===== config.mk =====
export PLATFORM = asap7
export DESIGN_NAME = way_data_array
export DESIGN_NICKNAME = d
export VERILOG_FILES = /design/src/rtl/way_array_pkg.sv /design/src/rtl/way_bank.sv /design/src/rtl/way_data_array.sv
export SDC_FILE = /design/constraint.sdc
export NUM_CORES = 1
export LEC_CHECK = 0
export BUFFER_PORTS_ARGS = -buffer_cell BUFx2_ASAP7_75t_R
export CORE_UTILIZATION = 59
export CORNER = TC
export DETAILED_ROUTE_END_ITERATION = 8
export PLACE_DENSITY = 0.9
export SLEW_MARGIN = 20
export SYNTH_ARGS = -nofsm -noshare
export SYNTH_HDL_FRONTEND = slang
export SYNTH_SLANG_ARGS = --single-unit
export TNS_END_PERCENT = 1

===== constraint.sdc =====
# times in ps, capacitances in fF
create_clock -name clk -period 1750 [get_ports clk]
set_input_delay 350 -clock clk [delete_from_list [all_inputs] [get_ports clk]]
set_output_delay 350 -clock clk [all_outputs]
set_load 1 [all_outputs]

===== src/rtl/way_array_pkg.sv =====
// Shared types for the multi-way storage array and its flush sweep controller.
package way_array_pkg;

   typedef enum logic {
      IDLE  = 1'b0,
      SWEEP = 1'b1
   } sweep_state_t;

endpackage


===== src/rtl/way_bank.sv =====
// One way of the storage array: data and valid bits per set, one write port,
// one read port with optional same-cycle write forwarding, plus a valid-clear port.
module way_bank #(
   parameter int s_index = 3,
   parameter int width   = 24,
   parameter int bypass  = 1
) (
   input  logic               clk,
   input  logic               rst,
   input  logic               we_i,
   input  logic [s_index-1:0] windex_i,
   input  logic [width-1:0]   datain_i,
   input  logic               clr_i,
   input  logic [s_index-1:0] clrindex_i,
   input  logic [s_index-1:0] rindex_i,
   output logic [width-1:0]   rdata_o,
   output logic               rvalid_o
);

   localparam int num_sets = 2 ** s_index;

   logic [width-1:0]    data_q [num_sets];
   logic [num_sets-1:0] valid_q;
   logic                hit;

   // Write and clear are never requested together: writes are blocked while sweeping.
   always_ff @(posedge clk or posedge rst) begin
      if (rst) begin
         for (int i = 0; i < num_sets; i++) begin
            data_q[i] <= '0;
         end
         valid_q <= '0;
      end else begin
         if (we_i) begin
            data_q[windex_i]  <= datain_i;
            valid_q[windex_i] <= 1'b1;
         end else if (clr_i) begin
            valid_q[clrindex_i] <= 1'b0;
         end
      end
   end

   assign hit      = (bypass != 0) && we_i && (rindex_i == windex_i);
   assign rdata_o  = hit ? datain_i : data_q[rindex_i];
   assign rvalid_o = hit ? 1'b1 : valid_q[rindex_i];

endmodule


===== src/rtl/way_data_array.sv =====
// Multi-way cache storage array with per-way writes, per-entry valid bits,
// optional registered read port and a sequential valid-flush sweep.
module way_data_array
   import way_array_pkg::*;
#(
   parameter int s_index = 3,
   parameter int width   = 24,
   parameter int ways    = 2,
   parameter int bypass  = 1,
   parameter int rd_reg  = 0
) (
   input  logic                   clk,
   input  logic                   rst,
   input  logic                   read,
   input  logic [ways-1:0]        load,
   input  logic [s_index-1:0]     rindex,
   input  logic [s_index-1:0]     windex,
   input  logic [width-1:0]       datain,
   input  logic                   flush,
   output logic [ways*width-1:0]  dataout,
   output logic [ways-1:0]        valid_out,
   output logic                   busy
);

   sweep_state_t         state_q;
   logic [s_index-1:0]   ctr_q;
   logic                 busy_q;
   logic [ways*width-1:0] combData;
   logic [ways-1:0]      bankValid;
   logic [ways-1:0]      combValid;

   // Flush sweep: one set per cycle, wrapping the counter back to zero on exit.
   always_ff @(posedge clk or posedge rst) begin
      if (rst) begin
         state_q <= IDLE;
         ctr_q   <= '0;
         busy_q  <= 1'b0;
      end else begin
         case (state_q)
            IDLE: begin
               if (flush) begin
                  state_q <= SWEEP;
                  ctr_q   <= '0;
                  busy_q  <= 1'b1;
               end
            end
            SWEEP: begin
               ctr_q <= ctr_q + 1'b1;
               if (ctr_q == '1) begin
                  state_q <= IDLE;
                  busy_q  <= 1'b0;
               end
            end
            default: begin
               state_q <= IDLE;
               busy_q  <= 1'b0;
            end
         endcase
      end
   end

   for (genvar w = 0; w < ways; w++) begin : g_way
      way_bank #(
         .s_index (s_index),
         .width   (width),
         .bypass  (bypass)
      ) u_bank (
         .clk        (clk),
         .rst        (rst),
         .we_i       (load[w] & ~busy_q),
         .windex_i   (windex),
         .datain_i   (datain),
         .clr_i      (busy_q),
         .clrindex_i (ctr_q),
         .rindex_i   (rindex),
         .rdata_o    (combData[w*width +: width]),
         .rvalid_o   (bankValid[w])
      );
   end

   assign combValid = bankValid & ~{ways{busy_q}};
   assign busy      = busy_q;

   if (rd_reg != 0) begin : g_rd_reg
      logic [ways*width-1:0] dataout_q;
      logic [ways-1:0]       validout_q;

      always_ff @(posedge clk or posedge rst) begin
         if (rst) begin
            dataout_q  <= '0;
            validout_q <= '0;
         end else if (read) begin
            dataout_q  <= combData;
            validout_q <= combValid;
         end
      end

      // A value captured before a sweep must not report valid while the sweep runs.
      assign dataout   = dataout_q;
      assign valid_out = validout_q & ~{ways{busy_q}};
   end else begin : g_rd_comb
      logic unusedRead;
      assign unusedRead = read;
      assign dataout    = combData;
      assign valid_out  = combValid;
   end

endmodule


# Word-level counts from Yosys, hierarchy flattened
# Index checks and enable logic that the tools add are counted.
# classes
add_sub_neg,1
order_cmp,8
n_eq_ne,4
muxes,34
bitwise,13
n_reduce_logical,8
# ops
op,count
$bwmux 192,2
$mux 24,7
$bmux 24 s3,2
$demux 24 s3,1
$mux 8,4
$and 8x8->8,2
$or 8x8->8,2
$lt 3x4->1 const B,3
$mux 1,10
$ge 4x4->1 const B,2
$not 3->4,2
$not 8->8,1
$bmux 1 s3,2
$demux 1 s3,2
$ge 3x1->1 const B,2
$pmux 3 s2,1
$logic_and 1x1->1,5
$lt 4x1->1 const B,1
$pmux 1 s2,2
$reduce_bool 2->1,2
$add 3x1->3 const B,1
$eq 3x3->1,1
$eq 3x3->1 const B,1
$mux 3,1
other kinds (7),9
# word_totals
ff_bits,405
in_bits,36
out_inout_bits,51
word_cells,89

# Depth between registers and ports, before layout
# Gate-level depths: netlist of run 1.
# depth
depth_word,8
ltp_mapped,7
ltp_nobuf,4

# By module
# From an unflattened synthesis of run 1, not the netlist that was laid out.
# unflattened
hier_cells,2291
area_unflattened_um2,327.627
# by_module_without_submodules
mod,instances,cells_each,area_per_inst_um2,seq_area_each_um2
way_bank at g_way[0].u_bank,1,1129,161.940,75.816
way_bank at g_way[1].u_bank,1,1132,161.721,75.816
way_data_array,1,30,3.966,1.895

# Worst setup path before layout of run 1
# No wires, ideal clock.
# synth_path
path_type,in2out
startpoint,input rindex[2]
endpoint,output dataout[10]
arrival_ps,516.9
t_required_ps,1400.0
path_slack_ps,883.1
cell_stages,6
n_path_buf,2
path_cell_list,BUFx3 XNOR2x1 AND3x1 NAND2x2 BUFx4f AO31x2
# synth_via
elab_chain_len,5
word_cells_on_any_way,7
cone_classes,1 x eq/ne; 4 x mux; 1 x bitwise; 1 x reduce/logical
# synth_lines
item,line,source
"start, declared",way_data_array.sv:16,"input logic [s_index-1:0] rindex,"
$not 3->4 (not written as such),way_bank.sv:44,assign rdata_o = hit ? datain_i : data_q[rindex_i];
$bmux 24 s3,way_bank.sv:44,
$mux 24 (not written as such) (2 in a row),way_bank.sv:44,
$mux 24 (*),way_bank.sv:44,
"end, declared",way_data_array.sv:20,"output logic [ways*width-1:0] dataout,"
# Mark *: on every way between the ends. The rest lies on a longest branch, timed or not. The select of a mux whose other input is x is not followed.

# Worst setup path in the final report of run 1
# layout_path
startpoint,input rindex[1]
endpoint,output dataout[25]
# Same word-level chain as after synthesis.

==> impl_metrics.tcl, run 1 <==
set metrics [dict create \
    fillers 2371 \
    flow.area_growth_from_synthesis_pct 6.35 \
    arrival_ps 858 \
    cp-startpoint "rindex[1]" \
    status "complete, no violations" \
    detail_route.drc_violations 0 \
    final_nets 2627 \
    fp.dieW_um 25.6 \
    placement.io_buffers 85 \
    post_cts_resized 0 \
    synth_warnings 1 \
    achievable-frequency_ghz 0.828 \
    firstDrtPassIters 4 \
    core_um2 554 \
    floorplan.initialDensity_pct 59.4 \
    setup.worst_path.class "input port to output pin" \
    setup_slack_ps 542 \
    place_worst_setup_slack_ps 600 \
    layout-drive-gt1-share_pct 32.7 \
    vdd_ir_drop_max_uv 1280 \
    timing.max_cap.violations 0 \
    ys_types 31 \
    yosysSeqAreaShare_pct 46.6 \
    worstHoldStart "g_way[1].u_bank.valid_q[5]" \
    wirelength_mm 6.47 \
    share_of_synthesized_flip_flops_with_an_asynchronous_set_or_reset_pct 100 \
    worst_slew_pin_slew_ps 286 \
    post_cts_setup_inserts 0 \
    rows 87 \
    crit_chain "BUFx8, BUFx6f, BUFx3, NAND2x1, OA211x2, OR3x1, AO31x2, BUFx2" \
    timing.critical_path.required_ps 1400 \
    track_usage_pct 11.8 \
    cts_hold_repair.buffers 0 \
    routed_wirelength_normalized_by_instance_count_um 2.33 \
    cts_sinks 405 \
    top_level_ports 87 \
    worst_setup_hold_path_clk_slew_ps 17 \
    detailedPlacementHpwl_mm 3.76 \
    fin_crit_sh_pct 69.0 \
    numCtsBuffers 21 \
    finalWorstPathRequiredPeriod_ps 1208 \
    synthesis.area_per_instance_um2 0.145 \
    global_route_wire_length_before_repair_mm 10.1 \
    power.density_nw_per_um2 2930 \
    die_height_um 25.6 \
    mostFrequentLayoutCells "NAND2x1 (594), DFFASRHQNx1 (405), TIEHIx1 (405)" \
    flop_and_latch_count_out_of_synthesis 405 \
    endpoint_kind "output pin" \
    cts_htree_levels 1 \
    detailroute.via_count 21691 \
    final_antenna_net_count 0 \
    timing.max_slew.rel_slack_pct 10.6 \
    layout.cells.most_common "NAND2x1" \
    critPathMaxStageDelay_ps 111 \
    worst_hold_path_type "flip-flop to flip-flop" \
    finalHoldViolations 0 \
    antenna_cells 0 \
    timing.final.max_slew_violations 0 \
    finalSetupViolations 0 \
    crit_path_max_fo 108 \
    p_leak_nw 231 \
    rsz0062_at_grt "false" \
    postSynthCellCount 2269 \
    fp.dieArea_um2 657 \
    synth_area_um2 329 \
    overflow 0 \
    slowest_stage "BUFx3" \
    synth_flop_cell "DFFASRHQNx1" \
    cts-root-to-sink-buffers 3 \
    initialDrtViolationCount 597 \
    grt_max_degree 130 \
    via_count_of_the_first_global_routing_pass 19465 \
    clock_skews_ps 10.2 \
    ctsRootBufferMaster "BUFx8" \
    detail_route.vias_per_cell 7.81 \
    cts_tree "built" \
    setup-tns-final_ps 0 \
    timing.rr.start "busy" \
    worstSkewPairLatency_ps 93 \
    worst_setup_path_start_kind "input port" \
    finalWeightedCongestion 0.551 \
]
sequential cells by signal, indices dropped and copies added, names as in the netlist:
signal and cells:
g_way.u_bank.data_q 384, g_way.u_bank.valid_q 16, ctr_q 3, busy 1, state_q 1
cells by family (layout without fill, tap and decap cells):
family | Yosys count | count (layout) | share of synthesized area (%)
buf+inv | 423 | 355 | 9.02
compound gates | 653 | 653 | 23.2
flops | 405 | 405 | 46.6
xor+xnor | 4 | 4 | 0.199
other cells | 1 | 405 | 0.0133
simple gates | 783 | 783 | 21.0
critical path, delay by kind of cell:
kind	cells	cell delay (ps)
buffers and inverters	4	265
AO/OA/AOI/OAI	2	65
AND/OR/NAND/NOR	2	52
metrics by stage:
step / std cells / util, % / instance area (µm²) / hold slack (ps) / total power [mW]
after floorplan: 2673 / - / 347 / 58.3 / 0.807
after global placement: 2739 / 61.4 / 340 / 60.2 / 0.826
after detailed placement: 2739 / 61.4 / 340 / 60.8 / 0.835
after CTS: 2776 / 62.9 / 349 / 60.2 / 1.02
after global routing: 2779 / 63.2 / 350 / 62.0 / 1.05
final: 2779 / 63.2 / 350 / 59.9 / 1.03
report_power, final:
part / leakage [nW] / total, mW / switching (mW) / internal, mW
registers: 77.8 / 0.501 / 0.0848 / 0.416
clock network: 13.1 / 0.192 / 0.0917 / 0.100
logic: 140 / 0.335 / 0.133 / 0.202
final cells by class:
type / instances / area (µm²) / share of cell area (%)
Timing Repair Buffer: 114 / 10.2 / 2.91
Sequential cell: 405 / 154 / 43.8
Multi-Input combinational cell: 1440 / 146 / 41.7
Inverter: 204 / 9.03 / 2.58
Tie cell: 405 / 17.7 / 5.06
Tap cell: 174 / 5.07 / 1.45
Clock inverter: 3 / 0.292 / 0.0833
Clock buffer: 34 / 8.38 / 2.39
routing by layer:
metal | part of all wire [%] | up-vias | track usage (%) | wire [µm]
M1 | - | 7678 | - | -
M2 | 30 | 11967 | 29.3 | 1970
M3 | 51 | 1930 | 24.9 | 3310
M4 | 17 | 116 | 1.53 | 1080
M5 | 1.7 | 0 | 1.70 | 110
M6 | 0 | 0 | 0 | 0
M7 | 0 | - | 0 | 0
cell usage after synthesis, types with 4 or more instances:
| cell | n | area [µm²] |
|---|---|---|
| AO33x2 | 4 | 0.583 |
| BUFx3 | 32 | 2.80 |
| AND2x2 | 54 | 4.72 |
| AND3x1 | 10 | 0.875 |
| OA211x2 | 192 | 22.4 |
| AO31x2 | 48 | 11.2 |
| BUFx6f | 14 | 2.04 |
| NOR2x1 | 4 | 0.350 |
| NAND2x1 | 594 | 52.0 |
| BUFx2 | 138 | 10.1 |
| OR4x1 | 10 | 1.02 |
| NAND2x2 | 4 | 0.583 |
| INVx1 | 202 | 8.84 |
| BUFx4f | 23 | 2.68 |
| AOI21x1 | 16 | 1.87 |
| BUFx12f | 12 | 3.15 |
| DFFASRHQNx1 | 405 | 154 |
| OA21x2 | 387 | 39.5 |
| OR3x1 | 103 | 9.01 |
path summary, 6_finish.rpt:
check,to,slack [ps],cells past startpoint
setup / recovery,dataout[25],542,8
hold / removal,g_way[1].u_bank.valid_q[5],60,1
setup reg to reg,g_way[1].u_bank.data_q[61],1327,5
hold reg to reg,g_way[1].u_bank.valid_q[5],60,1
max in group asynchronous,g_way[0].u_bank.data_q[48],1240,4
min in group asynchronous,g_way[1].u_bank.data_q[9],275,2
(Power assumes the default switching activity.)
==> run 2, diff against run 1 <==
==> constraint.sdc (replaced) <==
# times in ps, capacitances in fF
create_clock -name clk -period 1183 [get_ports clk]
set_input_delay 236.6 -clock clk [delete_from_list [all_inputs] [get_ports clk]]
set_output_delay 236.6 -clock clk [all_outputs]
set_load 1 [all_outputs]
==> impl_metrics.tcl, run 2 (synthesis results as in run 1) <==
set metrics [dict create \
    switching_power_share_of_the_total_pct 30.3 \
    floorplan.initialDensity_pct 59.4 \
    internal-power_mw 1.06 \
    slowest_stage "OA211x2" \
    timing.final.max_slew_violations 0 \
    route.layer.m2.wl_mm 1.99 \
    total_power_mw 1.52 \
    p_clk_share_pct 18.5 \
    arrival_ps 674 \
    power.density_nw_per_um2 4330 \
    worstSkewPairLatency_ps 93 \
    worst_slew_pin_slew_ps 313 \
    overflow 0 \
    m4_wirelength_um 981 \
    cts_sinks 405 \
    cts_htree_levels 1 \
    timing.max_cap.violations 0 \
    fin_crit_sh_pct 76.9 \
    largestRegisters "g_way.u_bank.data_q (384), g_way.u_bank.valid_q (16), ctr_q (3)" \
    layout-drive-gt1-share_pct 32.7 \
    detailroute.via_count 21589 \
    status "complete, no violations" \
    cts_hold_repair.buffers 0 \
    post-route-cell-area_um2 350 \
    placement.io_buffers 85 \
    dp.cells 2738 \
    finalSetupViolations 0 \
    vdd_ir_drop_max_uv 1770 \
    placed_cell_area_um2 340 \
    post_cts_setup_inserts 0 \
    fp.dieArea_um2 657 \
    area_of_the_multi_input_gates_um2 146 \
    final_nets 2626 \
    seq_power_share_pct 48.8 \
    cts-root-to-sink-buffers 3 \
    p_switching_mw 0.460 \
    track_usage_pct 11.7 \
    detail_route.vias_per_cell 7.77 \
    critPathMaxStageDelay_ps 84 \
    wirelength_mm 6.42 \
    global_route_wire_length_before_repair_mm 10.1 \
    post_cts_resized 0 \
    cts_tree "built" \
    pwr-share-comb_pct 32.7 \
    crit_chain "BUFx8, BUFx24, BUFx24, BUFx6f, OA211x2, OR3x1, AO31x2, BUFx2" \
    setup.worst_path.class "input port to output pin" \
    crit_path_max_fo 96 \
    worst_hold_path_type "flip-flop to flip-flop" \
    timing.max_slew.rel_slack_pct 2.29 \
    number_of_flip_flops_under_the_largest_register_name 384 \
    finalHoldViolations 0 \
    fp.dieW_um 25.6 \
    grt_max_degree 152 \
    numCtsBuffers 21 \
    p_leak_nw 231 \
    top_level_ports 87 \
    register_area_um2 154 \
    m3RoutedLength_mm 3.34 \
    core_um2 554 \
    final_antenna_net_count 0 \
    clock_skews_ps 8.91 \
    antenna_cells 0 \
    die_height_um 25.6 \
    rows 87 \
    worst_setup_hold_path_clk_slew_ps 19 \
    fillers 2332 \
    setup-tns-final_ps 0 \
    detailedPlacementHpwl_mm 3.76 \
    whs_ps 60.2 \
    achievable-frequency_ghz 1.10 \
    flow.area_growth_from_synthesis_pct 6.31 \
    regMostFlops "g_way.u_bank.data_q" \
    ctsRootBufferMaster "BUFx8" \
    detail_route.drc_violations 0 \
    post_layout_nonfiller_instances 2778 \
    endpoint_kind "output pin" \
    firstDrtPassIters 4 \
    finalWeightedCongestion 0.563 \
    routed_wirelength_normalized_by_instance_count_um 2.31 \
    rsz0062_at_grt "false" \
    initialDrtViolationCount 659 \
    mostFrequentLayoutCells "NAND2x1 (594), DFFASRHQNx1 (405), TIEHIx1 (405)" \
    layout.cells.most_common "NAND2x1" \
    worst_setup_path_start_kind "input port" \
    timing.critical_path.required_ps 946 \
    finalWorstPathRequiredPeriod_ps 910 \
    via_count_of_the_first_global_routing_pass 19371 \
    cpMostUsedCell "BUFx24" \
]
==> run 2: changes by cell type in the layout (fill, tap and decap cells not counted) <==
cell and change:
BUFx3 -1, BUFx10 +1, INVx8 +1, BUFx8 -2, INVx5 +1, INVx3 +1, BUFx2 -1, BUFx6f -1
==> run 2: worst paths after layout <==
path | from | to | slack [ps] | cells past startpoint
setup reg to reg | busy | g_way[1].u_bank.data_q[85] | 762 | 5
hold / removal | g_way[0].u_bank.valid_q[6] | g_way[0].u_bank.valid_q[6] | 60 | 1
setup / recovery | rindex[1] | dataout[39] | 273 | 8
min in group asynchronous | rst | g_way[1].u_bank.data_q[33] | 158 | 2
max in group asynchronous | rst | g_way[0].u_bank.data_q[166] | 815 | 3
hold reg to reg | g_way[0].u_bank.valid_q[6] | g_way[0].u_bank.valid_q[6] | 60 | 1
==> run 2: final cells by class <==
cell class / count / area share, %
repair buffers: 113 / 2.90
clock inverters: 6 / 0.158
tie cells: 405 / 5.06
multi-input cells: 1440 / 41.7
well taps: 174 / 1.45
clock buffers: 31 / 2.27
inverters: 204 / 2.59
flip-flops and latches: 405 / 43.9
==> run 2: worst max-delay path: cells and delay by family <==
family                 cells  cell delay (ps)
buffers and inverters      5              164
AOI/OAI and AO/OA          2              110
and+or+nand+nor            1               35
==> run 2: power by group through the flow <==
stage | logic (mW) | registers, mW | clock network [mW]
floorplan | 0.452 | 0.736 | 0
global placement | 0.478 | 0.744 | 0
detailed placement | 0.486 | 0.748 | 0
CTS | 0.491 | 0.739 | 0.280
global route | 0.518 | 0.748 | 0.290
finish | 0.495 | 0.740 | 0.281
==> run 2: metal layers <==
layer / part of all wire (%) / GRT usage [%]
M3: 52 / 25.1
M6: 0 / 0
M4: 15 / 1.71
M7: 0 / 0
M2: 31 / 28.9
M5: 1.7 / 1.39
==> run 2: stage by stage <==
step	worst slack (ps)	utilization [%]
final	273	63.2
after global routing	305	63.2
after CTS	345	62.9
after detailed placement	345	61.4
after global placement	347	61.4
after floorplan	390	-
==> run 3, diff against run 2 <==
--- a/config.mk
+++ b/config.mk
@@ -5,8 +5,9 @@
 export SDC_FILE = /design/constraint.sdc
 export NUM_CORES = 1
 export LEC_CHECK = 0
+export ABC_AREA = 1
 export BUFFER_PORTS_ARGS = -buffer_cell BUFx2_ASAP7_75t_R
-export CORE_UTILIZATION = 59
+export CORE_UTILIZATION = 57
 export CORNER = TC
 export DETAILED_ROUTE_END_ITERATION = 8
 export PLACE_DENSITY = 0.9
==> constraint.sdc (replaced) <==
# times in ps, capacitances in fF
create_clock -name clk -period 770 [get_ports clk]
set_input_delay 154 -clock clk [delete_from_list [all_inputs] [get_ports clk]]
set_output_delay 154 -clock clk [all_outputs]
set_load 1 [all_outputs]
==> impl_metrics.tcl, run 3 <==
set metrics [dict create \
    status "complete, but fails checks" \
    violated_checks "slew limit" \
    mostFrequentLayoutCells "NOR2x1 (539), DFFASRHQNx1 (405), TIEHIx1 (405)" \
    synth_top_cells_by_count "NOR2x1 (539), DFFASRHQNx1 (405), AO21x1 (291)" \
    crit_path_max_fo 87 \
    cp_top_family "buffers and inverters" \
    postSynthCellCount 2361 \
    worst_hold_path_type "flip-flop to flip-flop" \
    worstSkewPairLatency_ps 95 \
    critPathMaxStageDelay_ps 71 \
    floorplan.initialDensity_pct 57.9 \
    timing.critical_path.required_ps 616 \
    track_usage_pct 12.1 \
    setup.worst_path.class "input port to output pin" \
    cts_hold_repair.buffers 0 \
    detailedPlacementHpwl_mm 4.32 \
    clock_skews_ps 11.7 \
    vdd_ir_drop_max_uv 3320 \
    place_worst_setup_slack_ps 105 \
    finalWeightedCongestion 0.576 \
    seq_power_share_pct 48.6 \
    die_height_um 26.3 \
    achievable-frequency_ghz 1.46 \
    top_level_ports 87 \
    number_of_buffer_and_inverter_stages_on_the_critical_path 3 \
    total_power_mw 2.82 \
    wirelength_mm 7.09 \
    detail_route.vias_per_cell 7.85 \
    post_cts_resized 0 \
    numCtsBuffers 21 \
    endpoint_kind "output pin" \
    finalHoldViolations 0 \
    internal-power_mw 1.84 \
    synth_flop_cell "DFFASRHQNx1" \
    arrival_ps 531 \
    rows 89 \
    post_layout_nonfiller_instances 2884 \
    firstDrtPassIters 4 \
    cts_tree "built" \
    cts_htree_levels 1 \
    synth_warnings 1 \
    overflow 0 \
    yosys.cell_count.top_type "NOR2x1" \
    antenna_cells 0 \
    ctsRootBufferMaster "BUFx8" \
    cts_sinks 405 \
    slowest_stage "BUFx10" \
    placement.io_buffers 85 \
    final_nets 2728 \
    yosysSeqAreaShare_pct 45.5 \
    core_um2 583 \
    timing.max_slew.rel_slack_pct -15.3 \
    finalWorstPathRequiredPeriod_ps 685 \
    grt_max_degree 149 \
    flop_and_latch_count_out_of_synthesis 405 \
    detail_route.drc_violations 0 \
    global_route_wire_length_before_repair_mm 11.1 \
    routed_wirelength_normalized_by_instance_count_um 2.46 \
    layout.cells.most_common "NOR2x1" \
    initialDrtViolationCount 586 \
    rsz0062_at_grt "false" \
    ys_types 28 \
    worst_setup_path_start_kind "input port" \
    via_count_of_the_first_global_routing_pass 20669 \
    fillers 2571 \
    worst_slew_pin_slew_ps 369 \
    p_leak_nw 220 \
    fin_crit_sh_pct 89.0 \
    cts-root-to-sink-buffers 3 \
    flow.area_growth_from_synthesis_pct 8.00 \
    worst_setup_hold_path_clk_slew_ps 17 \
    synthesis.area_per_instance_um2 0.143 \
    yosys.area.top_type "DFFASRHQNx1" \
    number_of_flip_flops_under_the_largest_register_name 384 \
    crit_chain "BUFx8, BUFx10, AOI21x1, OAI21x1, AOI21x1, NOR2x1, OAI21x1, BUFx2" \
    p_clk_share_pct 15.5 \
    p_switching_mw 0.976 \
    switching_power_share_of_the_total_pct 34.6 \
    timing.max_cap.violations 0 \
    regMostFlops "g_way.u_bank.data_q" \
    final_antenna_net_count 0 \
    finalSetupViolations 0 \
    detailroute.via_count 22637 \
    post_cts_setup_inserts 0 \
    largestRegisters "g_way.u_bank.data_q (384), g_way.u_bank.valid_q (16), ctr_q (3)" \
    fp.dieArea_um2 693 \
    setup_slack_ps 84.8 \
    power.density_nw_per_um2 7730 \
    dp.cells 2835 \
    pwr-share-comb_pct 35.8 \
    layout-drive-gt1-share_pct 11.0 \
    synth_area_um2 337 \
    setup-tns-final_ps 0 \
    post_synth_main_area_contributors "DFFASRHQNx1 (46%), NOR2x1 (14%), AO21x1 (7.5%)" \
    fp.dieW_um 26.3 \
    netlist.area_leader.share_pct 45.5 \
    share_of_synthesized_flip_flops_with_an_asynchronous_set_or_reset_pct 100 \
    timing.final.max_slew_violations 44 \
]
run 3: cell count changes in the layout (fill, tap and decap cells not counted), moves of 42 or more:
cell / previous run / this run
NAND2x1: 594 / 195
OAI21x1: 1 / 205
AO21x1: 3 / 291
INVx1: 200 / 96
NOR2x1: 4 / 539
AND2x2: 54 / 12
OA21x2: 387 / 105
OA211x2: 192 / 1
AOI21x1: 16 / 206
AO31x2: 48 / 0
OR3x1: 103 / 5
NAND3x1: 1 / 48
run 3: power by group through the flow:
stage               clock network [mW]  registers (mW)  logic, mW
floorplan                            0            1.36      0.893
global placement                     0            1.37      0.967
detailed placement                   0            1.38      0.987
CTS                              0.435            1.37      0.995
global route                     0.452            1.39       1.05
finish                           0.437            1.37       1.01
run 3: cell type report:
class	count	area, µm²	share of cell area [%]
tie	405	17.7	4.86
tap	178	5.19	1.43
clock inverter	6	0.539	0.148
clock buffer	31	8.06	2.21
inverter	101	4.62	1.27
multi-input combinational	1633	161	44.2
timing repair buffer	125	13.5	3.72
sequential	405	154	42.2
run 3: path summary, 6_finish.rpt:
path / start / slack (ps) / endpoint / depth (start not counted)
min: g_way[1].u_bank.valid_q[5] / 58 / g_way[1].u_bank.valid_q[5] / 1
min reg2reg: g_way[1].u_bank.valid_q[5] / 58 / g_way[1].u_bank.valid_q[5] / 1
max reg2reg: busy / 310 / g_way[0].u_bank.data_q[109] / 6
max: rindex[1] / 85 / dataout[18] / 8
min in group asynchronous: rst / 62 / g_way[0].u_bank.data_q[58] / 2
max in group asynchronous: rst / 448 / g_way[0].u_bank.valid_q[4] / 5
run 3: stage by stage:
stage | hold slack, ps | util (%) | area, µm²
after global placement | 57.9 | 60.4 | 352
after global routing | 59.8 | 62.5 | 364
after detailed placement | 58.7 | 60.4 | 352
final | 58.2 | 62.5 | 364
after CTS | 58.2 | 61.8 | 360
after floorplan | 56.4 | - | 355
run 3: logic make-up after synthesis:
logic type             count (synthesis)  synth area share (%)
flip-flops                           405                  45.5
XOR/XNOR                               3                 0.143
AO/OA/AOI/OAI                        808                  25.0
other                                  1                0.0130
AND/OR/NAND/NOR                      822                  22.6
buffers and inverters                322                  6.72
run 3: layer usage:
| metal | GRT usage (%) | wire length [µm] | share of wire (%) | up-vias |
|---|---|---|---|---|
| M1 | - | - | - | 7907 |
| M2 | 28.2 | 2120 | 30 | 12638 |
| M3 | 26.9 | 3770 | 53 | 1917 |
| M4 | 1.97 | 1050 | 15 | 175 |
| M5 | 1.80 | 157 | 2.2 | 0 |
| M6 | 0 | 0 | 0 | 0 |
| M7 | 0 | 0 | 0 | - |
